**src/rtl/led_frame_shift_latch.sv**
```systemverilog
// Multi-channel serial-to-parallel receiver: shifts each sdi lane while en_n is low
// and atomically latches a complete WIDTH-bit frame; short frames are flagged and dropped.
module led_frame_shift_latch #(
  parameter int WIDTH     = 8,
  parameter int CHANNELS  = 4,
  parameter int LSB_FIRST = 0
) (
  input  logic                      clk,
  input  logic                      reset,
  input  logic [CHANNELS-1:0]       sdi,
  input  logic                      en_n,
  output logic [CHANNELS*WIDTH-1:0] latch_out,
  output logic                      frame_valid,
  output logic                      frame_err,
  output logic                      busy
);

  localparam int CW = $clog2(WIDTH + 1);

  typedef enum logic [1:0] {IDLE, SHIFT, HOLD} state_t;

  state_t                    state, state_n;
  logic [CW-1:0]             cnt, cnt_n;
  logic [WIDTH-1:0]          sr      [CHANNELS];
  logic [WIDTH-1:0]          sr_n    [CHANNELS];
  logic [WIDTH-1:0]          sh      [CHANNELS];
  logic [CHANNELS*WIDTH-1:0] latch_n;
  logic                      valid_n, err_n;

  // Candidate value of every lane if the current sdi bit is accepted.
  always_comb begin
    for (int unsigned c = 0; c < CHANNELS; c++) begin
      if (LSB_FIRST != 0) sh[c] = {sdi[c], sr[c][WIDTH-1:1]};
      else                sh[c] = {sr[c][WIDTH-2:0], sdi[c]};
    end
  end

  always_comb begin
    state_n = state;
    cnt_n   = cnt;
    sr_n    = sr;
    latch_n = latch_out;
    valid_n = 1'b0;
    err_n   = 1'b0;
    case (state)
      IDLE: begin
        if (!en_n) begin
          sr_n    = sh;
          cnt_n   = CW'(1);
          state_n = SHIFT;
        end else begin
          cnt_n = '0;
          for (int unsigned c = 0; c < CHANNELS; c++) sr_n[c] = '0;
        end
      end
      SHIFT: begin
        if (!en_n) begin
          if (cnt == CW'(WIDTH - 1)) begin
            // Last bit goes straight to the latch on the same edge it is sampled.
            for (int unsigned c = 0; c < CHANNELS; c++) begin
              latch_n[c*WIDTH +: WIDTH] = sh[c];
              sr_n[c]                   = '0;
            end
            valid_n = 1'b1;
            cnt_n   = '0;
            state_n = HOLD;
          end else begin
            sr_n  = sh;
            cnt_n = cnt + CW'(1);
          end
        end else begin
          err_n = 1'b1;
          cnt_n = '0;
          for (int unsigned c = 0; c < CHANNELS; c++) sr_n[c] = '0;
          state_n = IDLE;
        end
      end
      HOLD: begin
        if (en_n) state_n = IDLE;
      end
      default: state_n = IDLE;
    endcase
  end

  always_ff @(posedge clk) begin
    if (!reset) begin
      state       <= IDLE;
      cnt         <= '0;
      latch_out   <= '0;
      frame_valid <= 1'b0;
      frame_err   <= 1'b0;
      for (int unsigned c = 0; c < CHANNELS; c++) sr[c] <= '0;
    end else begin
      state       <= state_n;
      cnt         <= cnt_n;
      latch_out   <= latch_n;
      frame_valid <= valid_n;
      frame_err   <= err_n;
      for (int unsigned c = 0; c < CHANNELS; c++) sr[c] <= sr_n[c];
    end
  end

  assign busy = (state == SHIFT);

endmodule

```
**config.mk**
```make
export PLATFORM = ihp-sg13g2
export DESIGN_NAME = led_frame_shift_latch
export DESIGN_NICKNAME = d
export VERILOG_FILES = /design/src/rtl/led_frame_shift_latch.sv
export SDC_FILE = /design/constraint.sdc
export NUM_CORES = 1
export LEC_CHECK = 0
export BUFFER_PORTS_ARGS = -buffer_cell sg13g2_buf_4
export CAP_MARGIN = 20
export CORE_MARGIN = 18
export CORE_UTILIZATION = 46
export CTS_CLUSTER_DIAMETER = 120
export DETAILED_ROUTE_END_ITERATION = 8
export GPL_TIMING_DRIVEN = 0
export PLACE_DENSITY = 0.8
export SLEW_MARGIN = 20
export SYNTH_ARGS = -nofsm -noshare
export SYNTH_HDL_FRONTEND = slang
export SYNTH_SLANG_ARGS = --single-unit
```
**constraint.sdc**
```tcl
create_clock -name clk -period 1.1 [get_ports clk]
set_input_delay 0.11 -clock clk [delete_from_list [all_inputs] [get_ports clk]]
set_output_delay 0.11 -clock clk [all_outputs]
set_load 0.005 [all_outputs]
```
== After elaboration in Yosys (flattened, before gate mapping) ==
Index checks and enable logic that the tools add are counted.
W data, S select, Z words.
Word-level totals
  memories kept: 0
  input port bits: 7
  bits in latches: 0
  logic and storage cells: 40
  bits in writable memories: 0
  register bits: 68
  ROM bits: 0
  output and inout bits: 35
Cells by class
  mux-type cells: 15
  bitwise logic cells: 3
  $add $sub $neg: 1
  multiply operators: 0
  equality and inequality tests: 6
  shift-type cells: 0
  reduce and logical (&&, ||, !) cells: 6
  magnitude comparators: 0
  divide/modulo/power cells: 0
Operators with widths (count)
  $mux W31: 3
  $pmux W31 S2: 1
  $mux W2: 4
  $mux W4: 2
  $pmux W4 S2: 1
  $pmux W2 S3: 1
  $reduce_and A3 Y1: 2
  $add A4 B1 Y4 const B: 1
  $eq A4 B3 Y1 const B: 1
  $ne A2 B2 Y1 const B: 2
  $mux W1: 3
  $ne A3 B2 Y1 const B: 1
  $not A1 Y1: 3
  $reduce_or A3 Y1: 1
  $eq A2 B1 Y1 const B: 1
  $eq A2 B2 Y1 const B: 1
  $logic_not A2 Y1: 1
  $reduce_and A2 Y1: 1
  $reduce_bool A2 Y1: 1

== Logic depth before layout (Yosys ltp) ==
Gate-level depths: netlist of the first run.
  word-level depth: 4
  gate-level depth with buffers: 6
  mapped depth without buffers: 3

== Least setup slack after synthesis of the first run ==
Ideal clock, no wire load.
  path kind: flip-flop to flip-flop
  from: reg state[1]
  to: reg latch_out[16]
  path buffers: 1
  clock period less this slack: 1.060 ns
  arrival: 0.938 ns
  required time: 0.978 ns
  setup slack: 0.040 ns
  stages on the path, launching flop included: 5
  library setup time: 0.122 ns
  cells stage by stage: dfrbpq_1 > nand2b_2 > nor4_2 > buf_8 > mux2_1
Between the ends
  word-level cells in the longest chain between the ends: 2
RTL lines
  start: declaration: RTL line 22  | state_t state, state_n;
  start signal: assignment: RTL line 94  | state <= state_n;
  $eq A2 B1 Y1: RTL line 45  | case (state)
  $reduce_and A3 Y1 (no line)
  end signal: assignment: RTL line 96  | latch_out <= latch_n;
  end: declaration: RTL line 12  | output logic [CHANNELS*WIDTH-1:0] latch_out,
Every way passes these cells.
A chain may end at the register's enable or synchronous reset.

== Final worst setup path of the first run ==
  from: reg state[1]
  to: reg latch_out[23]
The elaborated chain is that of the path after synthesis.

==> metrics.txt, run 1 <==
# TYPE chip_impl_metric gauge
chip_impl_metric{name="largest_fanout_on_the_critical_path",unit=""} 4
chip_impl_metric{name="setup_ws",unit="ns"} 0.03333
chip_impl_metric{name="cts.path.max_buffers",unit=""} 2
chip_impl_metric{name="synth_cell_types",unit=""} 24
chip_impl_metric{name="post_synth_xor_area_fraction",unit=""} 0
chip_impl_metric{name="cts-buffers-inserted",unit=""} 17
chip_impl_metric{name="dieWidth",unit="um"} 149.2
chip_impl_metric{name="place_congestion",unit=""} 0.4797
chip_impl_metric{name="grt_remaining_overflow",unit=""} 0
chip_impl_metric{name="area.growth.synth_to_final",unit="%"} 34.50
chip_impl_metric{name="yosysSeqAreaShare",unit=""} 0.5651
chip_impl_metric{name="drt_first_iter_violations",unit=""} 170
chip_impl_metric{name="slew_viol_final",unit=""} 0
chip_impl_metric{name="route.vias.total",unit=""} 2631
chip_impl_info{name="crit_type",value="register to register"} 1
chip_impl_metric{name="htreeDepth",unit=""} 4
chip_impl_info{name="hp-class",value="input port to register"} 1
chip_impl_metric{name="holdWs",unit="ns"} 0.2675
chip_impl_metric{name="finalSetupTns",unit="ns"} 0
chip_impl_metric{name="num_tap_cells",unit=""} 0
chip_impl_metric{name="ys_seq_elements",unit=""} 68
chip_impl_metric{name="post-dp-hpwl",unit="mm"} 8.290
chip_impl_info{name="grt_setup_unrepaired",value="false"} 1
chip_impl_metric{name="post_drt_wl_per_cell",unit="um"} 23.11
chip_impl_metric{name="drt_first_pass_iters",unit=""} 4
chip_impl_metric{name="power.total",unit="mW"} 5.365
chip_impl_metric{name="die_y",unit="um"} 149.2
chip_impl_metric{name="pwr_density_cell",unit="nW/um^2"} 676.6
chip_impl_metric{name="worst_skew_pair_later_pin_latency",unit="ns"} 0.33
chip_impl_metric{name="drive_gt1_frac",unit=""} 0.1790
chip_impl_metric{name="place.port_buffers",unit=""} 40
chip_impl_metric{name="ys_warn_count",unit=""} 1
chip_impl_metric{name="grt_max_degree",unit=""} 17
chip_impl_metric{name="std_cell_rows",unit=""} 29
chip_impl_metric{name="vias_per_cell",unit=""} 5.414
chip_impl_metric{name="antenna_violating_nets_post_route",unit=""} 0
chip_impl_info{name="synth_comb_area_leader",value="simple AND/OR/NAND/NOR gates"} 1
chip_impl_metric{name="worst_ir_drop_vdd",unit="V"} 0.007053
chip_impl_metric{name="die_footprint",unit="um^2"} 22260
chip_impl_metric{name="routed_wl",unit="mm"} 11.23
chip_impl_metric{name="drv_fanout",unit=""} 1
chip_impl_metric{name="dpl-instance-area",unit="um^2"} 7129
chip_impl_info{name="hold_path.startpoint",value="reset"} 1
chip_impl_metric{name="antenna_violations_before_repair",unit=""} 0
chip_impl_metric{name="fin_worst_skew",unit="ns"} 0.003863
chip_impl_metric{name="syn_area",unit="um^2"} 5895
chip_impl_metric{name="drt-metal2-wl",unit="mm"} 6.261
chip_impl_metric{name="timing_hold_violations_final",unit=""} 0
chip_impl_metric{name="nNetsFinal",unit=""} 483
chip_impl_metric{name="power_leakage",unit="nW"} 334.7
chip_impl_metric{name="worst_setup_hold_path_clk_slew",unit="ns"} 0.03
chip_impl_metric{name="timing.reg2reg.worst_path_depth",unit=""} 6
chip_impl_metric{name="synth.mux.area_fraction",unit=""} 0.1016
chip_impl_info{name="outcome",value="finished, violations left"} 1
chip_impl_info{name="critical_path.endpoint_type",value="register"} 1
chip_impl_metric{name="fin_crit",unit="ns"} 1.067
chip_impl_info{name="cell_at_the_root_of_the_clock_tree",value="sg13g2_buf_4"} 1
chip_impl_metric{name="drv.max_cap_violation_count",unit=""} 0
chip_impl_metric{name="postLayoutCellArea",unit="um^2"} 7929
chip_impl_metric{name="maxClockFrequency",unit="GHz"} 0.9375
chip_impl_info{name="critical_path.reg2reg.startpoint",value="state[1]"} 1
chip_impl_metric{name="number_of_remaining_drc_errors",unit=""} 0
chip_impl_metric{name="tritoncts_num_sinks",unit=""} 68
chip_impl_metric{name="core_region",unit="um^2"} 12370
chip_impl_metric{name="grt_util_all_layers",unit=""} 0.07252
chip_impl_info{name="most_frequent_standard_cell_in_the_layout_excluding_fill_and_tap_cells",value="sg13g2_tiehi"} 1
chip_impl_metric{name="synthSimpleGateAreaFrac",unit=""} 0.2339
chip_impl_metric{name="netlist_instances",unit=""} 311
chip_impl_metric{name="first_pass_grt_wire_length",unit="mm"} 17.58
chip_impl_metric{name="rrSetupSlack",unit="ns"} 0.03
chip_impl_info{name="hold-path-endpoint",value="latch_out[16]"} 1
chip_impl_info{name="cts_tree",value="built"} 1
chip_impl_metric{name="synthesis.area_per_instance",unit="um^2"} 18.95
chip_impl_metric{name="metal4WireLength",unit="um"} 336
chip_impl_metric{name="required",unit="ns"} 1.32
chip_impl_info{name="worst_r2r_endpoint",value="latch_out[23]"} 1
chip_impl_metric{name="timing.hold.worst_path_depth",unit=""} 4
chip_impl_metric{name="pre_cts_ws",unit="ns"} -0.4363
chip_impl_metric{name="metal3WireLength",unit="mm"} 4.632
chip_impl_metric{name="worst_margin_pin_slew",unit="ns"} 0.1997
chip_impl_info{name="violations",value="max-fanout violations"} 1
chip_impl_metric{name="worstPathArrival",unit="ns"} 1.28
chip_impl_metric{name="io-pin-count",unit=""} 42
chip_impl_metric{name="setup_violations",unit=""} 0
chip_impl_metric{name="compound_gate_portion_of_the_synthesized_area",unit=""} 0.05416
chip_impl_metric{name="start_util",unit=""} 0.4767
chip_impl_metric{name="max_slew_margin",unit=""} 0.9204
chip_impl_metric{name="antenna-diode-count",unit=""} 0
chip_impl_metric{name="period_utilization_post_route",unit=""} 0.9697
chip_impl_metric{name="vias_in_the_first_global_route",unit=""} 2608
chip_impl_info{name="cp-start-kind",value="register"} 1
chip_impl_info{name="final_cell_mix",value="sg13g2_tiehi (68), sg13g2_and2_1 (65), sg13g2_dfrbpq_1 (64)"} 1
==> synth_stat cells, drive strengths merged <==
cell type   n  area share
nand3b     29       0.062
nor2        1      0.0012
o21ai      29       0.045
buf        24       0.038
and3        1      0.0022
inv         6      0.0055
nor3        2      0.0031
nor4        2      0.0055
nand3       2      0.0031
nand2b      4      0.0071
a22oi       1      0.0018
and2       65        0.10
nor2b       4      0.0062
a21oi       5      0.0077
dfrbpq     68        0.57
or2         1      0.0015
or3         1      0.0022
tiehi       1      0.0012
nand2      32       0.039
mux2       33        0.10
==> routing by layer <==
metal	part of all wire	GRT usage
Metal3	0.41	0.1039
Metal2	0.56	0.1962
Metal5	0	0
Metal4	0.030	0.001041
==> per-stage QoR <==
step	util	cells
CTS	0.6320	481
floorplan	-	378
finish	0.6412	486
detailed placement	0.5765	441
global placement	0.5630	418
global route	0.6412	486
==> registers in the layout (all words and copies together) (netlist names) <==
name / flops
latch_out: 32
sh: 28
cnt: 4
state: 2
frame_err: 1
frame_valid: 1
==> worst max-delay path: stages (launching register included) <==
cell             delay, ns
sg13g2_dfrbpq_1       0.19
sg13g2_nand2b_2       0.12
sg13g2_nor4_2         0.17
sg13g2_buf_8          0.13
sg13g2_buf_1          0.08
sg13g2_buf_1          0.10
sg13g2_mux2_1         0.17
==> power breakdown <==
group | internal (mW) | switching [mW]
Combinational | 0.0466 | 0.0894
Sequential | 3.36 | 0.00739
Clock | 1.13 | 0.732
Total | 4.54 | 0.829
==> worst max-delay path by stage <==
stage                         from            end  slack, ns  cells after the start
after global routing      state[1]  latch_out[23]     0.0007                      6
after global placement      cnt[0]  latch_out[21]      -0.15                      4
after detailed placement    cnt[0]   latch_out[5]      -0.44                      5
after floorplan           state[1]  latch_out[16]       0.04                      4
final                     state[1]  latch_out[23]       0.03                      6
after CTS                   cnt[1]         sh[26]      0.003                      7
==> kinds of logic (layout without fill, tap and decap cells) <==
group	count (synthesis)	in the layout
other	1	68
flip-flops	68	68
buffers and inverters	30	138
multiplexers	33	33
AO/OA/AOI/OAI	35	35
AND/OR/NAND/NOR	144	144
==> final cells by class <==
cell class	instances	area, um^2
tie	68	493.5
inverter	6	32.66
clock buffer	17	391.9
clock inverter	12	65.32
fill	603	4436
sequential	68	3339
multi-input combinational	212	2308
buffer	24	243.1
timing repair buffer	79	1056
==> repair_timing <==
action                                 CTS  global route
setup endpoints to repair               53            45
pin swaps                                4             4
endpoints found under the hold margin    5             0
gates resized for setup                 24            15
setup buffers                            6             5
gates cloned                             0             0
hold buffers                             5             0
Note: power is estimated with default switching activity, not from simulation.
==> inputs of run 2 (changes only) <==
--- a/config.mk
+++ b/config.mk
@@ -12,7 +12,7 @@
 export CTS_CLUSTER_DIAMETER = 120
 export DETAILED_ROUTE_END_ITERATION = 8
 export GPL_TIMING_DRIVEN = 0
-export PLACE_DENSITY = 0.8
+export PLACE_DENSITY = 0.79
 export SLEW_MARGIN = 20
 export SYNTH_ARGS = -nofsm -noshare
 export SYNTH_HDL_FRONTEND = slang
==> run 2 against run 1 <==
Net effect:
- the flow still finishes with violations (max-fanout violations)
- count of clock-buffer cells in the layout is the same
- first-iteration DRC count shrank 2.9%
- critical path depth is the same
- non-clock buffer count grew 4
- via count shrank 0.19%
- die area is the same
- sequential power is essentially flat
- wire length shrank 0.29%
- critical endpoint is now latch_out[18]
==> metrics.txt, run 2 (synthesis gave the netlist of run 1 again) <==
# TYPE chip_impl_metric gauge
chip_impl_info{name="cp_common_cell",value="sg13g2_buf_8"} 1
chip_impl_metric{name="first_pass_grt_wire_length",unit="mm"} 17.45
chip_impl_info{name="cts_tree",value="built"} 1
chip_impl_metric{name="die_y",unit="um"} 149.2
chip_impl_metric{name="antenna-diode-count",unit=""} 0
chip_impl_info{name="slowest_stage",value="sg13g2_dfrbpq_2"} 1
chip_impl_info{name="final_cell_mix",value="sg13g2_tiehi (68), sg13g2_and2_1 (65), sg13g2_dfrbpq_1 (64)"} 1
chip_impl_metric{name="timing.hold.worst_path_depth",unit=""} 5
chip_impl_metric{name="num_tap_cells",unit=""} 0
chip_impl_metric{name="worst_setup_hold_path_clk_slew",unit="ns"} 0.03
chip_impl_metric{name="routed_wl",unit="mm"} 11.20
chip_impl_metric{name="power_leakage",unit="nW"} 330.2
chip_impl_metric{name="slew_viol_final",unit=""} 0
chip_impl_metric{name="instances_no_fill",unit=""} 490
chip_impl_metric{name="post_drt_wl_per_cell",unit="um"} 22.85
chip_impl_metric{name="route.vias.total",unit=""} 2626
chip_impl_metric{name="tritoncts_num_sinks",unit=""} 68
chip_impl_metric{name="largest_register_ffs",unit=""} 32
chip_impl_info{name="crit_family",value="buffers and inverters"} 1
chip_impl_info{name="hold-path-endpoint",value="sh[15]"} 1
chip_impl_metric{name="worst_margin_pin_slew",unit="ns"} 0.2044
chip_impl_metric{name="drive_gt1_frac",unit=""} 0.1816
chip_impl_metric{name="max_slew_margin",unit=""} 0.9185
chip_impl_metric{name="core_region",unit="um^2"} 12370
chip_impl_info{name="cp-start-kind",value="register"} 1
chip_impl_info{name="hold_path.startpoint",value="reset"} 1
chip_impl_metric{name="place.port_buffers",unit=""} 40
chip_impl_metric{name="timing_hold_violations_final",unit=""} 0
chip_impl_metric{name="place_congestion",unit=""} 0.4851
chip_impl_metric{name="rrSetupSlack",unit="ns"} 0.05
chip_impl_metric{name="drt_first_iter_violations",unit=""} 165
chip_impl_metric{name="pwr_density_cell",unit="nW/um^2"} 672.6
chip_impl_info{name="outcome",value="finished, violations left"} 1
chip_impl_metric{name="worst_skew_pair_later_pin_latency",unit="ns"} 0.34
chip_impl_metric{name="slowest_delay",unit="ns"} 0.21
chip_impl_metric{name="htreeDepth",unit=""} 4
chip_impl_metric{name="fin_worst_skew",unit="ns"} 0.006209
chip_impl_info{name="most_frequent_standard_cell_in_the_layout_excluding_fill_and_tap_cells",value="sg13g2_tiehi"} 1
chip_impl_metric{name="fill_cells",unit=""} 612
chip_impl_info{name="violations",value="max-fanout violations"} 1
chip_impl_info{name="critical_path.endpoint_type",value="register"} 1
chip_impl_metric{name="metal3WireLength",unit="mm"} 4.577
chip_impl_metric{name="grt_max_degree",unit=""} 17
chip_impl_metric{name="drv.max_cap_violation_count",unit=""} 0
chip_impl_metric{name="number_of_remaining_drc_errors",unit=""} 0
chip_impl_info{name="worst_r2r_endpoint",value="latch_out[18]"} 1
chip_impl_metric{name="antenna_violations_before_repair",unit=""} 0
chip_impl_metric{name="maxClockFrequency",unit="GHz"} 0.9541
chip_impl_metric{name="metal4WireLength",unit="um"} 395
chip_impl_metric{name="area_of_combinational_cells_with_multiple_inputs",unit="um^2"} 2324
chip_impl_metric{name="largest_fanout_on_the_critical_path",unit=""} 8
chip_impl_metric{name="grt_remaining_overflow",unit=""} 0
chip_impl_metric{name="dieWidth",unit="um"} 149.2
chip_impl_metric{name="nNetsFinal",unit=""} 487
chip_impl_metric{name="cts.path.max_buffers",unit=""} 2
chip_impl_metric{name="post-dp-hpwl",unit="mm"} 8.291
chip_impl_info{name="hp-class",value="input port to register"} 1
chip_impl_metric{name="fin_crit",unit="ns"} 1.048
chip_impl_metric{name="antenna_violating_nets_post_route",unit=""} 0
chip_impl_metric{name="timing.reg2reg.worst_path_depth",unit=""} 6
chip_impl_metric{name="start_util",unit=""} 0.4767
chip_impl_metric{name="dp_cells",unit=""} 441
chip_impl_metric{name="finalSetupTns",unit="ns"} 0
chip_impl_metric{name="cp.buffers_inverters",unit=""} 3
chip_impl_metric{name="cts-buffers-inserted",unit=""} 17
chip_impl_info{name="cell_at_the_root_of_the_clock_tree",value="sg13g2_buf_4"} 1
chip_impl_metric{name="period_utilization_post_route",unit=""} 0.9529
chip_impl_metric{name="std_cell_rows",unit=""} 29
chip_impl_info{name="crit_type",value="register to register"} 1
chip_impl_info{name="worstPathCellList",value="nand2_2 -> nor4_2 -> buf_8 -> buf_8 -> buf_8 -> mux2_1"} 1
chip_impl_info{name="critical_path.reg2reg.startpoint",value="cnt[0]"} 1
chip_impl_metric{name="vias_per_cell",unit=""} 5.359
chip_impl_metric{name="setup_violations",unit=""} 0
chip_impl_metric{name="io-pin-count",unit=""} 42
chip_impl_metric{name="drv_fanout",unit=""} 1
chip_impl_metric{name="vias_in_the_first_global_route",unit=""} 2649
chip_impl_metric{name="drt-metal2-wl",unit="mm"} 6.201
chip_impl_metric{name="sequential_cell_area",unit="um^2"} 3339
chip_impl_metric{name="area.growth.synth_to_final",unit="%"} 34.96
chip_impl_metric{name="worstPathArrival",unit="ns"} 1.26
chip_impl_metric{name="required",unit="ns"} 1.32
chip_impl_metric{name="die_footprint",unit="um^2"} 22260
chip_impl_metric{name="drt_first_pass_iters",unit=""} 4
chip_impl_metric{name="worst_ir_drop_vdd",unit="V"} 0.007632
chip_impl_metric{name="grt_util_all_layers",unit=""} 0.07184
chip_impl_info{name="register_bank_with_the_most_flops",value="latch_out"} 1
[run 2: changes by cell type in the layout (fill, tap and decap cells not counted), sizes merged]
cell  delta
buf      +4
[run 2: layout make-up]
| type | instances | share of cell area |
|---|---|---|
| sequential | 68 | 0.4196 |
| clock inverter | 12 | 0.008210 |
| tie | 68 | 0.06203 |
| multi-input combinational | 212 | 0.2921 |
| buffer | 24 | 0.03079 |
| inverter | 6 | 0.004105 |
| clock buffer | 17 | 0.04926 |
| timing repair buffer | 83 | 0.1339 |
[run 2: worst max-delay path by stage]
stage	to	cells past startpoint	slack [ns]	startpoint
2_1_floorplan	latch_out[16]	4	0.04	state[1]
3_5_place_dp	latch_out[5]	5	-0.46	cnt[0]
3_3_place_gp	latch_out[21]	4	-0.17	cnt[0]
5_1_grt	latch_out[18]	6	-0.02	cnt[0]
4_1_cts	sh[13]	5	0.0006	cnt[0]
6_report	latch_out[18]	6	0.05	cnt[0]
[run 2: worst register-to-register path, stage delays in order, from the launching register on]
cell             delay [ns]
sg13g2_dfrbpq_2        0.21
sg13g2_nand2_2         0.08
sg13g2_nor4_2          0.18
sg13g2_buf_8           0.13
sg13g2_buf_8           0.08
sg13g2_buf_8           0.08
sg13g2_mux2_1          0.16
[run 2: what timing repair did]
item | in CTS | in global routing
pin swaps | 3 | 5
endpoints found under the setup margin | 52 | 51
setup buffers | 10 | 7
gates resized for setup | 23 | 15
hold buffers | 5 | 0
endpoints found under the hold margin | 5 | 0
[run 2: through the flow]
stage	hold WS [ns]	instance area [um^2]	worst slack [ns]	power, mW	util
4_1_cts	0.2383	7855	0.0006298	5.373	0.6352
5_1_grt	0.2607	7956	-0.02152	5.513	0.6434
3_5_place_dp	0.2778	7129	-0.4649	3.514	0.5765
2_1_floorplan	0.2005	6381	0.04005	3.468	-
6_report	0.2596	7956	0.05184	5.351	0.6434
3_3_place_gp	0.2737	6962	-0.1671	3.501	0.5630
[run 2: layer usage]
metal,GRT usage,up-vias,share of wire
Metal1,-,1372,-
Metal2,0.1858,1168,0.55
Metal3,0.1085,82,0.41
Metal4,0.002291,4,0.035
Metal5,0,-,0.0021
[run 2: where the power goes]
part	switching (mW)	internal, mW
Clock	0.719	1.13
Combinational	0.0876	0.0472
Sequential	0.00761	3.36
Total	0.815	4.54
==> inputs of run 3 (changes only) <==
--- a/config.mk
+++ b/config.mk
@@ -5,14 +5,15 @@
 export SDC_FILE = /design/constraint.sdc
 export NUM_CORES = 1
 export LEC_CHECK = 0
+export ABC_AREA = 1
 export BUFFER_PORTS_ARGS = -buffer_cell sg13g2_buf_4
 export CAP_MARGIN = 20
 export CORE_MARGIN = 18
-export CORE_UTILIZATION = 46
+export CORE_UTILIZATION = 45
 export CTS_CLUSTER_DIAMETER = 120
 export DETAILED_ROUTE_END_ITERATION = 8
 export GPL_TIMING_DRIVEN = 0
-export PLACE_DENSITY = 0.79
+export PLACE_DENSITY = 0.78
 export SLEW_MARGIN = 20
 export SYNTH_ARGS = -nofsm -noshare
 export SYNTH_HDL_FRONTEND = slang
==> run 3 against run 2 <==
Net effect:
- the flow finishes with violations (max-fanout violations, negative setup slack)
- flip-flop and latch count unchanged
- clock power about the same
- critical path depth increased by 3
- combinational power increased by 27%
- via count up 7.6%
- count of clock-buffer cells in the layout unchanged
- core utilization rose by 1.3 points
- synthesized cell count grew 19%
- worst setup slack got worse by 0.055 ns
- wire length is 1.9% higher
- sequential share of layout area shrank 0.83 points
- die area rose by 0.18%
==> metrics.txt, run 3 <==
# TYPE chip_impl_metric gauge
chip_impl_info{name="outcome",value="finished, violations left"} 1
chip_impl_info{name="violations",value="max-fanout violations, negative setup slack"} 1
chip_impl_info{name="grt_setup_unrepaired",value="true"} 1
chip_impl_metric{name="synthesis.area_per_instance",unit="um^2"} 15.67
chip_impl_metric{name="synth_cell_types",unit=""} 19
chip_impl_metric{name="ys_warn_count",unit=""} 1
chip_impl_metric{name="grt_util_all_layers",unit=""} 0.07239
chip_impl_info{name="register_bank_with_the_most_flops",value="latch_out"} 1
chip_impl_metric{name="cp.buffers_inverters",unit=""} 4
chip_impl_metric{name="vias_in_the_first_global_route",unit=""} 2866
chip_impl_metric{name="grt_max_degree",unit=""} 17
chip_impl_metric{name="power.total",unit="mW"} 5.367
chip_impl_metric{name="dp_cells",unit=""} 502
chip_impl_metric{name="final_core_util",unit=""} 0.6561
chip_impl_metric{name="place.port_buffers",unit=""} 40
chip_impl_metric{name="antenna-diode-count",unit=""} 0
chip_impl_info{name="most_frequent_standard_cell_in_the_layout_excluding_fill_and_tap_cells",value="sg13g2_nand3_1"} 1
chip_impl_metric{name="gr-usage-metal2",unit=""} 0.1831
chip_impl_metric{name="grt_util_metal4",unit=""} 0.002499
chip_impl_info{name="hp-class",value="input port to register"} 1
chip_impl_metric{name="io-pin-count",unit=""} 42
chip_impl_metric{name="rrSetupSlack",unit="ns"} -0.003
chip_impl_metric{name="yosysSeqAreaShare",unit=""} 0.5763
chip_impl_metric{name="post-dp-hpwl",unit="mm"} 8.303
chip_impl_metric{name="vias_per_cell",unit=""} 5.092
chip_impl_metric{name="max_slew_margin",unit=""} 0.9157
chip_impl_info{name="synth.most_common_cell",value="sg13g2_nand3_1"} 1
chip_impl_metric{name="number_of_remaining_drc_errors",unit=""} 0
chip_impl_metric{name="ys_seq_elements",unit=""} 68
chip_impl_metric{name="period_utilization_post_route",unit=""} 1.003
chip_impl_metric{name="die_footprint",unit="um^2"} 22300
chip_impl_info{name="synth.cells.most_frequent",value="sg13g2_nand3_1 (89), sg13g2_dfrbpq_1 (68), sg13g2_nand2_1 (64)"} 1
chip_impl_metric{name="start_util",unit=""} 0.4675
chip_impl_metric{name="netlist_instances",unit=""} 369
chip_impl_metric{name="drv_fanout",unit=""} 1
chip_impl_metric{name="place_congestion",unit=""} 0.4871
chip_impl_metric{name="die_y",unit="um"} 149.3
chip_impl_metric{name="fill_cells",unit=""} 605
chip_impl_metric{name="largest_register_ffs",unit=""} 32
chip_impl_info{name="dominantRegCellSynth",value="sg13g2_dfrbpq_1"} 1
chip_impl_info{name="slowest_stage",value="sg13g2_dfrbpq_2"} 1
chip_impl_metric{name="worst_ir_drop_vdd",unit="V"} 0.01093
chip_impl_metric{name="dieWidth",unit="um"} 149.3
chip_impl_metric{name="required",unit="ns"} 1.30
chip_impl_info{name="critical_path.endpoint_type",value="register"} 1
chip_impl_metric{name="fin_worst_skew",unit="ns"} 0.004290
chip_impl_info{name="cts_tree",value="built"} 1
chip_impl_metric{name="antenna_violations_before_repair",unit=""} 0
chip_impl_metric{name="holdWs",unit="ns"} 0.08145
chip_impl_metric{name="htreeDepth",unit=""} 4
chip_impl_metric{name="power_leakage",unit="nW"} 324.6
chip_impl_metric{name="metal4WireLength",unit="um"} 535
chip_impl_metric{name="worst_margin_pin_slew",unit="ns"} 0.2113
chip_impl_metric{name="pwr_density_cell",unit="nW/um^2"} 661.5
chip_impl_metric{name="setup_ws",unit="ns"} -0.002759
chip_impl_info{name="crit_type",value="register to register"} 1
chip_impl_metric{name="drv.max_cap_violation_count",unit=""} 0
chip_impl_metric{name="routed_wl",unit="mm"} 11.41
chip_impl_info{name="globalRoute.busiestLayer",value="Metal2"} 1
chip_impl_info{name="synthTopCellsByArea",value="sg13g2_dfrbpq_1 (58%), sg13g2_nand3_1 (14%), sg13g2_nand2_1 (8.0%)"} 1
chip_impl_info{name="crit_family",value="simple AND/OR/NAND/NOR gates"} 1
chip_impl_metric{name="drive_gt1_frac",unit=""} 0.2072
chip_impl_metric{name="finalSetupTns",unit="ns"} -0.003399
chip_impl_metric{name="drt_first_iter_violations",unit=""} 163
chip_impl_info{name="cell_at_the_root_of_the_clock_tree",value="sg13g2_buf_4"} 1
chip_impl_metric{name="num_tap_cells",unit=""} 0
chip_impl_info{name="worstPathCellList",value="buf_8 -> nor2_2 -> nand2_2 -> inv_4 -> nand2_2 -> buf_8 -> buf_8 -> nand2b_1 -> nor2b_1"} 1
chip_impl_metric{name="drt-metal2-wl",unit="mm"} 6.091
chip_impl_metric{name="groute.layer.metal3.usage",unit=""} 0.1124
chip_impl_metric{name="instances_no_fill",unit=""} 555
chip_impl_metric{name="drt_first_pass_iters",unit=""} 4
chip_impl_metric{name="core_region",unit="um^2"} 12370
chip_impl_metric{name="fin_crit",unit="ns"} 1.103
chip_impl_info{name="final_cell_mix",value="sg13g2_nand3_1 (89), sg13g2_tiehi (68), sg13g2_dfrbpq_1 (65)"} 1
chip_impl_info{name="cp_common_cell",value="sg13g2_buf_8"} 1
chip_impl_metric{name="syn_area",unit="um^2"} 5781
chip_impl_metric{name="route.vias.total",unit=""} 2826
chip_impl_metric{name="first_pass_grt_wire_length",unit="mm"} 18.01
chip_impl_info{name="cp-start-kind",value="register"} 1
chip_impl_metric{name="slew_viol_final",unit=""} 0
chip_impl_metric{name="antenna_violating_nets_post_route",unit=""} 0
chip_impl_metric{name="post_drt_wl_per_cell",unit="um"} 20.56
chip_impl_metric{name="std_cell_rows",unit=""} 29
chip_impl_metric{name="area.growth.synth_to_final",unit="%"} 40.33
chip_impl_metric{name="cts-buffers-inserted",unit=""} 17
chip_impl_metric{name="tritoncts_num_sinks",unit=""} 68
chip_impl_metric{name="largest_fanout_on_the_critical_path",unit=""} 6
chip_impl_metric{name="cts.path.max_buffers",unit=""} 2
chip_impl_metric{name="grt_remaining_overflow",unit=""} 0
chip_impl_metric{name="slowest_delay",unit="ns"} 0.19
chip_impl_metric{name="worstPathArrival",unit="ns"} 1.31
chip_impl_metric{name="metal3WireLength",unit="mm"} 4.772
chip_impl_metric{name="timing_hold_violations_final",unit=""} 0
chip_impl_metric{name="nNetsFinal",unit=""} 552
chip_impl_metric{name="maxClockFrequency",unit="GHz"} 0.9068
chip_impl_info{name="netlist.top_cell.by_area",value="sg13g2_dfrbpq_1"} 1
chip_impl_metric{name="worst_skew_pair_later_pin_latency",unit="ns"} 0.33
chip_impl_metric{name="synthDominantCellAreaShare",unit=""} 0.5763
chip_impl_metric{name="setup_violations",unit=""} 2
chip_impl_metric{name="worst_setup_hold_path_clk_slew",unit="ns"} 0.03
## run 3: worst register-to-register path, delay by kind of cell, from the launching register on
| family | cells | stage delay, ns |
|---|---|---|
| AND/OR/NAND/NOR | 5 | 0.45 |
| flip-flops | 1 | 0.19 |
| buffers and inverters | 4 | 0.33 |
## run 3: cells by family after synthesis
logic type / count (synthesis) / synth area share
buffers and inverters: 64 / 0.07125
DFF: 68 / 0.5763
AOI/OAI and AO/OA: 6 / 0.01067
and+or+nand+nor: 230 / 0.3406
other: 1 / 0.001256
## run 3: timing repair
| action | in CTS | in global routing |
|---|---|---|
| pin swaps | 4 | 3 |
| setup buffers | 12 | 8 |
| hold endpoints to repair | 5 | 0 |
| resized for setup | 42 | 35 |
| hold buffers | 5 | 0 |
| setup endpoints to repair | 60 | 48 |
## run 3: power by group
part / internal [mW] / switching (mW)
Combinational: 0.0624 / 0.109
Clock: 1.13 / 0.700
Sequential: 3.36 / 0.00760
Total: 4.55 / 0.817
## run 3: per-layer routing
metal,vias up,share of wire
Metal1,1517,-
Metal2,1233,0.53
Metal3,74,0.42
Metal4,2,0.047
Metal5,-,0.00096
## run 3: worst paths after layout
check	from	endpoint	cells past startpoint
max reg2reg	state[1]	latch_out[1]	9
max	state[1]	latch_out[1]	9
min reg2reg	cnt[3]	cnt[3]	1
min	reset	latch_out[4]	4
## run 3: stage by stage
stage / instance area, um^2 / setup slack (ns)
after floorplan: 6267 / 0.1252
after global placement: 6848 / -0.1456
after detailed placement: 7036 / -0.4252
after CTS: 7851 / 0.003971
after global routing: 8112 / -0.06311
final: 8112 / -0.002759
## run 3: cell type report
| type | count | area [um^2] | area share |
|---|---|---|---|
| plain buffers | 25 | 286.7 | 0.03534 |
| clock buffers | 17 | 391.9 | 0.04831 |
| clock inverters | 12 | 65.32 | 0.008052 |
| inverters | 38 | 212.3 | 0.02617 |
| multi-input cells | 236 | 2099 | 0.2588 |
| flip-flops and latches | 68 | 3337 | 0.4113 |
| tie cells | 68 | 493.5 | 0.06084 |
| repair buffers | 91 | 1227 | 0.1512 |
